### config.mk
export PLATFORM = ihp-sg13g2
export DESIGN_NAME = mem_cache_ctrl
export DESIGN_NICKNAME = d
export VERILOG_FILES = /design/src/rtl/mem_cache_ctrl.sv
export SDC_FILE = /design/constraint.sdc
export NUM_CORES = 1
export LEC_CHECK = 0
export BUFFER_PORTS_ARGS = -buffer_cell sg13g2_buf_2
export CAP_MARGIN = 20
export CORE_MARGIN = 20
export CORE_UTILIZATION = 25
export CTS_CLUSTER_DIAMETER = 60
export CTS_CLUSTER_SIZE = 7
export DETAILED_ROUTE_END_ITERATION = 10
export HOLD_SLACK_MARGIN = 0.15
export PLACE_DENSITY_LB_ADDON = 0.12
export SLEW_MARGIN = 10
export SYNTH_ARGS = -nofsm -noshare
export SYNTH_HDL_FRONTEND = slang
export SYNTH_SLANG_ARGS = --single-unit
### constraint.sdc
create_clock -name CLK -period 1 [get_ports CLK]
set_input_delay 0.1 -clock CLK [delete_from_list [all_inputs] [get_ports CLK]]
set_output_delay 0.1 -clock CLK [all_outputs]
set_load 0.05 [all_outputs]
### src/rtl/mem_cache_ctrl.sv
// mem_cache_ctrl
// Miss-handling sequencer for a 4-way set-associative L1 data cache in the MEM stage.
// On a load/store miss it stalls the pipeline and picks a victim way. The victim is the
// lowest invalid way, or else the per-set tree pseudo-LRU choice. A dirty victim is
// written back to L2 as 4 words. The line is then refilled from L2 as 4 words, one word
// per handshake. The cache arrays live in the cache datapath; this block only sequences
// them.
//
// Optional build macro: MEM_CACHE_PERF_EN adds the 32-bit outputs perf_hits, perf_misses
// and perf_wbs.
//
// Ports
//   CLK, RST_N                  clock, synchronous active-low reset
//   cpu_rd, cpu_wr, cpu_addr    MEM-stage request
//   hit, hit_way                cache lookup result for cpu_addr
//   set_valid, set_dirty        valid/dirty bits of the addressed set
//   victim_tag, wb_word         victim line tag and the word selected by word_sel
//   stall                       freeze pipeline
//   victim_way, word_sel        array selects for writeback read / fill write
//   line_inval, fill_we         invalidate victim; write refill word
//   line_commit                 set valid, write tag, clear dirty
//   l2_req/l2_we/l2_addr/l2_wdata/l2_ack/l2_rdata   one-word L2 handshake
//
// state  | meaning
// IDLE   | serving hits, detecting misses
// WB     | writing back dirty victim words 0..3
// RF     | refilling words 0..3 from L2
// COMMIT | marking the refilled line valid and clean

module mem_cache_ctrl #(
    parameter int NUM_SETS = 4,
    parameter int INDEX_W  = 2,
    parameter int TAG_W    = 26
) (
    input  logic              CLK,
    input  logic              RST_N,
    input  logic              cpu_rd,
    input  logic              cpu_wr,
    input  logic [31:0]       cpu_addr,
    input  logic              hit,
    input  logic [1:0]        hit_way,
    input  logic [3:0]        set_valid,
    input  logic [3:0]        set_dirty,
    input  logic [TAG_W-1:0]  victim_tag,
    input  logic [31:0]       wb_word,
    output logic              stall,
    output logic [1:0]        victim_way,
    output logic [1:0]        word_sel,
    output logic              line_inval,
    output logic              fill_we,
    output logic              line_commit,
    output logic              l2_req,
    output logic              l2_we,
    output logic [31:0]       l2_addr,
    output logic [31:0]       l2_wdata,
    input  logic              l2_ack,
    input  logic [31:0]       l2_rdata
`ifdef MEM_CACHE_PERF_EN
    ,
    output logic [31:0]       perf_hits,
    output logic [31:0]       perf_misses,
    output logic [31:0]       perf_wbs
`endif
);

    typedef enum logic [1:0] {S_IDLE, S_WB, S_RF, S_COMMIT} state_t;

    state_t             r_state;
    state_t             w_next;
    logic [1:0]         r_beat;
    logic [TAG_W-1:0]   r_tag;
    logic [INDEX_W-1:0] r_idx;
    logic [1:0]         r_victim;
    logic               r_rf_first;
    logic [2:0]         r_plru [NUM_SETS];

    logic               w_req;
    logic               w_miss;
    logic               w_last;
    logic [INDEX_W-1:0] w_idx;
    logic [TAG_W-1:0]   w_tag;
    logic [2:0]         w_plru_cur;
    logic [1:0]         w_plru_way;
    logic [1:0]         w_new_victim;
    logic               w_victim_dirty;
    logic               w_unused;

    // Tree PLRU: b0 selects the pair, b1/b2 select within the pair.
    // A touch points the tree away from the way just used.
    function automatic logic [2:0] plru_touch(input logic [2:0] b, input logic [1:0] way);
        logic [2:0] n;
        n = b;
        if (way[1] == 1'b0) begin
            n[0] = 1'b1;
            n[1] = (way == 2'd0);
        end else begin
            n[0] = 1'b0;
            n[2] = (way == 2'd2);
        end
        return n;
    endfunction

    assign w_req  = cpu_rd | cpu_wr;
    assign w_idx  = cpu_addr[4 +: INDEX_W];
    assign w_tag  = cpu_addr[31 -: TAG_W];
    assign w_miss = (r_state == S_IDLE) & w_req & ~hit;
    assign w_last = l2_ack & (r_beat == 2'd3);

    // The low address bits and the refill data are consumed by the cache datapath.
    assign w_unused = &{1'b0, cpu_addr[3:0], l2_rdata};

    always_comb begin
        w_plru_cur = r_plru[w_idx];
        w_plru_way = w_plru_cur[0] ? (w_plru_cur[2] ? 2'd3 : 2'd2)
                                   : (w_plru_cur[1] ? 2'd1 : 2'd0);
        if (!set_valid[0])      w_new_victim = 2'd0;
        else if (!set_valid[1]) w_new_victim = 2'd1;
        else if (!set_valid[2]) w_new_victim = 2'd2;
        else if (!set_valid[3]) w_new_victim = 2'd3;
        else                    w_new_victim = w_plru_way;
        w_victim_dirty = set_dirty[w_new_victim];
    end

    // state register
    always_ff @(posedge CLK) begin
        if (!RST_N) r_state <= S_IDLE;
        else        r_state <= w_next;
    end

    // next-state logic
    always_comb begin
        w_next = r_state;
        case (r_state)
            S_IDLE:   if (w_miss) w_next = w_victim_dirty ? S_WB : S_RF;
            S_WB:     if (w_last) w_next = S_RF;
            S_RF:     if (w_last) w_next = S_COMMIT;
            S_COMMIT: w_next = S_IDLE;
            default:  w_next = S_IDLE;
        endcase
    end

    // outputs
    assign victim_way = r_victim;

    always_comb begin
        stall       = (r_state != S_IDLE) | w_miss;
        word_sel    = 2'd0;
        line_inval  = 1'b0;
        fill_we     = 1'b0;
        line_commit = 1'b0;
        l2_req      = 1'b0;
        l2_we       = 1'b0;
        l2_addr     = 32'd0;
        l2_wdata    = 32'd0;
        case (r_state)
            S_WB: begin
                l2_req   = 1'b1;
                l2_we    = 1'b1;
                l2_addr  = {victim_tag, r_idx, r_beat, 2'b00};
                l2_wdata = wb_word;
                word_sel = r_beat;
            end
            S_RF: begin
                l2_req     = 1'b1;
                l2_addr    = {r_tag, r_idx, r_beat, 2'b00};
                word_sel   = r_beat;
                line_inval = r_rf_first;
                fill_we    = l2_ack;
            end
            S_COMMIT: line_commit = 1'b1;
            default: ;
        endcase
    end

    // miss context, beat counter and PLRU state
    always_ff @(posedge CLK) begin
        if (!RST_N) begin
            r_beat     <= 2'd0;
            r_tag      <= '0;
            r_idx      <= '0;
            r_victim   <= 2'd0;
            r_rf_first <= 1'b0;
            for (int s = 0; s < NUM_SETS; s++) r_plru[s] <= 3'd0;
        end else begin
            if (w_miss) begin
                r_tag      <= w_tag;
                r_idx      <= w_idx;
                r_victim   <= w_new_victim;
                r_rf_first <= 1'b1;
            end
            if (r_state == S_RF) r_rf_first <= 1'b0;
            // beat wraps 3 -> 0 at the end of each phase
            if ((r_state == S_WB || r_state == S_RF) && l2_ack) r_beat <= r_beat + 2'd1;
            if (r_state == S_IDLE && w_req && hit)
                r_plru[w_idx] <= plru_touch(r_plru[w_idx], hit_way);
            if (r_state == S_COMMIT)
                r_plru[r_idx] <= plru_touch(r_plru[r_idx], r_victim);
        end
    end

`ifdef MEM_CACHE_PERF_EN
    always_ff @(posedge CLK) begin
        if (!RST_N) begin
            perf_hits   <= 32'd0;
            perf_misses <= 32'd0;
            perf_wbs    <= 32'd0;
        end else begin
            if (r_state == S_IDLE && w_req && hit) perf_hits <= perf_hits + 32'd1;
            if (w_miss)                            perf_misses <= perf_misses + 32'd1;
            if (w_miss && w_victim_dirty)          perf_wbs <= perf_wbs + 32'd1;
        end
    end
`endif

endmodule

Yosys cells after proc, flatten, opt, wreduce, memory -nomap -nowiden

Memories as Yosys holds them, arrays and structs flattened.
Cells that the tools add are included.

Register bits: 35
Bits in writable memories: 12
Input bits: 138
Output and inout port bits: 74
Logic and storage cells: 94
Memories: 1

Memory list:

| memory | words | width | rd ports | clocked after Yosys merged registers in | wr ports | line | source |
|---|---|---|---|---|---|---|---|
| r_plru | 4     | 3     | 1        | 0                                       | 4        | 75   | `logic [2:0] r_plru [NUM_SETS];` |

$add $sub $neg: 1
Magnitude comparators: 1
Equal/unequal tests: 11
Multiplexer cells: 52
Bitwise gates (word level): 7
Reduce and logical (&&, ||, !) cells: 15

Operators by type and width:

| kind                | count |
|---|---|
| $pmux 32 s2         | 1 |
| $mux 1              | 33 |
| $mux 32             | 1 |
| $mux 2              | 12 |
| $eq 2x2->1 const B  | 5 |
| $mux 3              | 3 |
| $pmux 2 s4          | 1 |
| $logic_not 2->1     | 3 |
| $ne 2x2->1 const B  | 3 |
| $ne 3x3->1 const B  | 2 |
| $reduce_or 3->1     | 2 |
| $reduce_and 2->1    | 2 |
| $reduce_or 2->1     | 2 |
| $and 1x1->1         | 3 |
| $logic_and 1x1->1   | 3 |
| $lt 2x3->1 const B  | 1 |
| $reduce_and 3->1    | 1 |
| $add 2x1->2 const B | 1 |
| $bmux 1 s2          | 1 |
| $eq 2x1->1 const B  | 1 |
| $not 1->1           | 2 |
| $or 1x1->1          | 2 |
| $reduce_bool 2->1   | 1 |
| $logic_or 1x1->1    | 1 |

Logic depth before layout (Yosys ltp)

Gate-level depths: netlist of the first run.
An unclocked memory read counts as a cell.

Depth after elaboration: 12
Gate-level depth with buffers: 8
Gate-level depth less buffers: 6

Worst setup path after synthesis of the first run

Ideal clock, no wire load.

Kind: register -> register
From: reg r_state[0]
To: reg r_beat[1]
Setup time: 0.122 ns
Arrival: 1.267 ns
Required time: 0.878 ns
Slack: -0.389 ns
Cell stages (with the launch flop): 9
Path buffers: 2
Period minus slack after synthesis: 1.389 ns
Path through: dfrbpq_1 > nor2b_1 > buf_1 > or2_1 > buf_1 > and2_1 > nand2_1 > xor2_1 > nor2_1

Word-level cells in the longest chain between the ends: 3
Elaborated cells between the ends (all ways): 4
Those cells by class: 2 x eq/ne; 2 x reduce/logical

Ends and longest elaborated chain:

| what                                            | line | source |
|---|---|---|
| start, declared                                 | 68   | `state_t r_state;` |
| start signal, assigned                          | 127  | `else r_state <= w_next;` |
| $eq 2x1->1 / $eq 2x2->1 (equally long branches) | 193  | `if ((r_state == S_WB \|\| r_state == S_RF) && l2_ack) r_beat <= r_beat + 2'd1;` |
| $logic_or 1x1->1 (*)                            | 193  |  |
| $logic_and 1x1->1 (*)                           | 193  |  |
| end signal, assigned                            | 193  |  |
| end, declared                                   | 70   | `logic [1:0] r_beat;` |

Every way passes the cells marked *; elsewhere a longest branch is shown, timed or not.
A chain may end at the register's enable or synchronous reset.

Worst setup path after layout of the first run

From: reg r_state[1]
To: out l2_addr[3]

Word-level cells in the longest chain between the ends: 2
Elaborated cells between the ends (all ways): 3
Those cells by class: 2 x eq/ne; 1 x mux

Ends and longest elaborated chain:

| what                                            | line | source |
|---|---|---|
| $eq 2x2->1 / $eq 2x1->1 (equally long branches) | 155  | `case (r_state)` |
| $pmux 32 s2 (*)                                 | 155  |  |
| end, declared                                   | 54   | `output logic [31:0] l2_addr,` |

Marked as above.

==> run summary, run 1 <==
Seq cells post-synth = 47
Clock latency on the worst-skew pair = 0.18 ns
Clock slew at reported path FFs = 0.03 ns
Startpoint Class = register
Final worst-path setup slack = -0.1627 ns
Initial antenna violation count = 0
Largest net degree at the start of global routing = 9
WL/cell = 26.11 microns
Vias/cell = 4.817
WL Metal2 = 10.50 mm
Initial Util = 0.2608
Mapped Cells = 365
Non-filler cells, final = 699
Max capacitance violation total = 0
Critical-path cell list = buf_8 > nor2b_2 > buf_2 > or2_1 > buf_2 > and2_2 > buf_8
Sequential area share after synthesis = 0.4356
Crit path max-delay cell type = dfrbpq_2
Gr usage total = 0.06973
Max-slew headroom = 0.9236
Hpwl dp = 13.58 mm
Die area = 34380 sq um
Flop-to-flop setup slack = -0.12 ns
Input/output buffers = 173
H-tree levels = 3
# IOs = 212
Total CTS buffers = 9
Worst-Margin Slew = 0.1914 ns
Final Net Count = 832
Total congestion overflow = 0
Residual DRC = 0
Die height = 185.4 microns
Leakage = 729.2 nW
Cells on worst reg2reg path = 10
First-pass GRT wire length = 26.48 mm
Worst Path Arrival = 1.06 ns
WHS = 0.1821 ns
Final TNS setup = -8.797 ns
CTS root buf = buf_8
Final setup viols = 111
Status = finished with violations
Crit path capture type = output port
Worst reg2reg startpoint = r_state[1]$_SDFFE_PN0P_
Worst Path Buf+Inv = 4
# Taps = 0
Hold endpoint = r_beat[1]$_SDFFE_PN0P_
Worst path required time = 0.90 ns
Total number of vias = 3367
Final WL = 18.25 mm
Metal4 routed WL = 280 microns
Metal3 WL = 7.466 mm
Area Growth Syn to Fin = 103.8%
CTS sink count = 47
Core area = 20270 sq um
ANT nets after route = 0
Gp weighted congestion = 0.5348
Violated checks = setup timing
Min Clock Period, post-route = 1.163 ns
Crit Reg-Reg Endpoint = r_plru[2][2]$_SDFFCE_PN0P_
PwrDens = 629.6 nW/um^2
WS Path Type = register to output port
Die W = 185.4 microns
Share of cells above drive strength 1 = 0.4907
Hold path depth = 4
Crit path max-delay family = buffers and inverters
Iter 0 DRT Violations = 129
Max-slew violations = 0
Hold WC Path Type = input pin to register
DR pass1 iterations = 4
Row count = 37
Highest clock rate = 860.1 MHz
Clock buffer depth = 2
TritonCTS clock tree = done
RSZ-0062 raised after global routing = true
Vias in the first global route = 3589
Pins over their fanout limit = 0
ANT cells = 0
Mapped Area = 5287 sq um
Period utilization = 1.163
Yosys Warn Count = 1
Final hold violations = 0
Top_reg_cell synth = dfrbpq_1
Dpl cells = 637
Syn_area_per_cell = 14.49 sq um
Synth cell types = 33
Worst Path Max Fanout = 5
Hold Startpoint = l2_ack
Clock Skews = 0.002697 ns
Peak VDD IR = 7.133 mV
Slowest stage delay, CP = 0.19 ns
[placed cells by master, fill, tap and decap left out, types with 6 or more instances in the layout]
cell type	synthesis	final
nor2_2	0	6
and2_1	44	18
buf_2	0	122
dfrbpq_1	47	41
o21ai_1	20	20
nor2_1	13	7
dlygate4sd3_1	0	26
a21oi_1	34	16
buf_16	1	19
inv_1	33	32
a21oi_2	1	19
nand2b_1	31	30
a22oi_1	29	29
dfrbpq_2	0	6
nand2_1	43	16
nand2_2	0	27
and2_2	0	26
buf_1	24	47
tiehi	1	47
buf_8	1	100
[tightest hold or removal path, cell delays in order]
cell     delay [ns]
buf_2          0.08
nand2_2        0.04
xor2_1         0.07
nor2_1         0.03
[synthesized netlist by cell type (2+ instances only)]
master / number / area share
nand2_1: 43 / 0.059
nor2b_1: 4 / 0.0069
mux2_1: 4 / 0.014
buf_4: 3 / 0.0082
nand3_1: 3 / 0.0051
or2_1: 2 / 0.0034
buf_1: 24 / 0.033
nor2_1: 13 / 0.018
xor2_1: 2 / 0.0055
nand4_1: 2 / 0.0041
mux4_1: 4 / 0.029
a21o_1: 4 / 0.0096
mux2_2: 3 / 0.011
o21ai_1: 20 / 0.034
dfrbpq_1: 47 / 0.44
nor3_1: 3 / 0.0051
nor3_2: 2 / 0.0062
inv_1: 33 / 0.034
and2_1: 44 / 0.076
nand2b_1: 31 / 0.053
a22oi_1: 29 / 0.060
a21oi_1: 34 / 0.058
[power breakdown]
group	internal, mW	total [mW]	switching, mW
Clock	0.732	1.25	0.512
Combinational	1.58	2.76	1.18
Sequential	2.72	2.78	0.0566
Total	5.03	6.78	1.75
[registers in the layout (all words and copies together) (netlist names)]
signal and flops:
r_tag 26, r_plru 12, r_beat 2, r_idx 2
r_state 2, victim_way 2, r_rf_first 1
[routing by layer]
layer   track usage  vias up  share of wire
Metal3       0.1010       39           0.41
Metal1            -     1866              -
Metal2       0.1854     1462           0.58
Metal5            0        -              0
Metal4     0.002633        0          0.015
[per-stage QoR]
stage / total power, mW / area (sq um) / utilization / worst slack [ns]
after floorplan: 3.822 / 5739 / - / -0.06941
after global placement: 4.504 / 7884 / 0.3888 / -0.1643
final: 6.784 / 10770 / 0.5314 / -0.1627
after global routing: 7.047 / 10770 / 0.5314 / -0.2473
after detailed placement: 4.518 / 7884 / 0.3888 / -0.2180
after CTS: 6.656 / 10380 / 0.5120 / -0.1893
[worst max-delay path by stage]
stage	startpoint	end	slack [ns]	cells after the start
after global routing	r_state[1]$_SDFFE_PN0P_	l2_addr[3]	-0.25	7
after global placement	cpu_addr[4]	r_state[0]$_SDFFE_PN0P_	-0.16	7
after detailed placement	cpu_addr[4]	r_state[0]$_SDFFE_PN0P_	-0.22	7
after floorplan	r_state[0]$_SDFFE_PN0P_	r_beat[1]$_SDFFE_PN0P_	-0.07	8
after CTS	r_state[1]$_SDFFE_PN0P_	l2_addr[3]	-0.19	7
final	r_state[1]$_SDFFE_PN0P_	l2_addr[3]	-0.16	7
[logic make-up (layout without fill, tap and decap cells)]
family          Yosys count  in the layout  synth area share
simple gates            152            152            0.2482
compound gates           88             88            0.1645
buf+inv                  63            350           0.08959
flops                    47             47            0.4356
mux                      11             11           0.05389
other cells               2             49          0.002746
xor+xnor                  2              2          0.005492
[final cells by class]
cell class / count / area, sq um
multi-input combinational: 253 / 2801
inverter: 34 / 190.5
timing repair buffer: 300 / 4852
clock inverter: 1 / 5.443
clock buffer: 15 / 255.8
sequential: 47 / 2313
tie: 49 / 355.6
fill: 1119 / 9500
[timing repair]
item | CTS | global route
endpoints found under the setup margin | 115 | 117
hold buffers | 26 | 0
gates cloned | 0 | 0
pin swaps | 75 | 41
setup buffers | 16 | 11
gates resized for setup | 226 | 60
endpoints found under the hold margin | 26 | 0
No activity file was read; power rests on OpenSTA's default activity.
==> inputs of run 2 (changes only) <==
==> constraint.sdc (replaced) <==
create_clock -name CLK -period 1.1 [get_ports CLK]
set_input_delay 0.11 -clock CLK [delete_from_list [all_inputs] [get_ports CLK]]
set_output_delay 0.11 -clock CLK [all_outputs]
set_load 0.05 [all_outputs]
==> run summary, run 2 (synthesis results as in run 1) <==
Status = finished with violations
Violated checks = setup timing
Final worst-path setup slack = -0.06158 ns
Max capacitance violation total = 0
Crit path max-delay cell type = dfrbpq_2
Share of cells above drive strength 1 = 0.4300
TritonCTS clock tree = done
RSZ-0062 raised after global routing = true
Combinational power share = 0.384
Worst Path Arrival = 1.05 ns
Core area = 20270 sq um
Area Growth Syn to Fin = 89.16%
Final WL = 17.47 mm
Die W = 185.4 microns
Clock Skews = 0.004187 ns
WS Path Type = register to output port
Residual DRC = 0
Total congestion overflow = 0
CTS root buf = buf_8
DP Worst Slack = -0.2042 ns
Final hold violations = 0
DR pass1 iterations = 4
Initial antenna violation count = 0
Largest register FFs = 26
Hold WC Path Type = input pin to register
Largest net degree at the start of global routing = 9
Leakage = 752.5 nW
NetSw = 1.500 mW
Worst path required time = 0.99 ns
Clock latency on the worst-skew pair = 0.17 ns
Period utilization = 1.056
Vias/cell = 4.990
ANT cells = 0
Max-slew violations = 0
Final Net Count = 818
First-pass GRT wire length = 25.44 mm
Slowest stage delay, CP = 0.19 ns
# Taps = 0
Min Clock Period, post-route = 1.162 ns
Sequential Power Share = 0.436
Row count = 37
Critical-path cell list = buf_2 > nor2b_2 > buf_8 > buf_16 > buf_2 > a22oi_1 > inv_1 > buf_8
Total number of vias = 3388
Worst Path Max Fanout = 8
Clock slew at reported path FFs = 0.03 ns
Commonest non-fill, non-tap cell in the layout = buf_2
Crit path capture type = output port
Final TNS setup = -1.544 ns
Initial Util = 0.2608
Largest reg by FF count = r_tag
Max-slew headroom = 0.9112
Hpwl dp = 13.40 mm
Highest-count cells in the layout ignoring fill and taps = 129 x buf_2, 86 x buf_8, 47 x tiehi, 40 x dfrbpq_1, 37 x buf_1
Gp weighted congestion = 0.5308
Vias in the first global route = 3542
Gr usage total = 0.06616
Die area = 34380 sq um
Die height = 185.4 microns
Int Pwr = 4.289 mW
H-tree levels = 3
# IOs = 212
Total CTS buffers = 9
PwrDens = 579.0 nW/um^2
Highest clock rate = 860.9 MHz
CTS sink count = 47
Iter 0 DRT Violations = 184
Biggest regs = r_tag x26, r_plru x12
Peak VDD IR = 6.162 mV
Startpoint Class = register
WL/cell = 25.72 microns
Switching share of power = 0.2591
Clock buffer depth = 2
Pins over their fanout limit = 0
Input/output buffers = 173
Power Total = 5.790 mW
ANT nets after route = 0
Final setup viols = 76
Worst-Margin Slew = 0.2227 ns
Clock power frac = 0.181
## run 2: cell count changes in the layout (fill, tap and decap cells not counted), sizes merged
cell and delta:
buf -20
## run 2: metal layers
metal	GRT usage	up-vias	routed length [microns]	part of all wire
Metal5	0	-	2	0.00011
Metal4	0	2	217	0.012
Metal3	0.1038	43	7844	0.45
Metal2	0.1680	1515	9403	0.54
Metal1	-	1828	-	-
## run 2: worst paths after layout
path,startpoint,end,slack [ns],depth (start not counted)
worst max-delay path,r_state[0]$_SDFFE_PN0P_,l2_addr[14],-0.06,8
worst min-delay path,l2_ack,r_beat[1]$_SDFFE_PN0P_,0.19,4
worst max register to register,r_state[0]$_SDFFE_PN0P_,r_beat[1]$_SDFFE_PN0P_,-0.05,10
worst min register to register,r_plru[3][1]$_DFFE_PP_,r_plru[3][1]$_DFFE_PP_,0.30,2
## run 2: cell type report
type	instances	area, sq um
Tie cell	49	355.6
Sequential cell	47	2315
Clock inverter	1	5.443
Fill cell	1171	10270
Clock buffer	9	212.3
Timing Repair Buffer	286	4266
Inverter	34	188.7
Multi-Input combinational cell	253	2658
## run 2: power groups by stage
stage | clock network, mW | logic (mW) | registers [mW]
floorplan | 0 | 0.922 | 2.53
global placement | 0 | 1.43 | 2.54
detailed placement | 0 | 1.44 | 2.54
CTS | 1.08 | 2.02 | 2.52
global route | 1.15 | 2.35 | 2.53
finish | 1.05 | 2.22 | 2.52
## run 2: critical path, delay by kind of cell, from the launching register on
family / cells / cell delay [ns]
simple gates: 1 / 0.11
buf+inv: 6 / 0.53
flops: 1 / 0.19
compound gates: 1 / 0.07
## run 2: timing repair
action	CTS	global route
gates resized for setup	174	73
hold buffers	26	0
setup endpoints to repair	104	114
setup buffers	17	10
pin swaps	39	40
hold endpoints to repair	26	0
## run 2: through the flow
step	hold WS [ns]	area (sq um)	utilization	cells
floorplan	0.2124	5655	-	412
global placement	0.2832	7493	0.3696	618
detailed placement	0.2847	7501	0.3700	619
CTS	0.1685	9504	0.4688	672
global route	0.1800	10000	0.4933	679
finish	0.1888	10000	0.4933	679
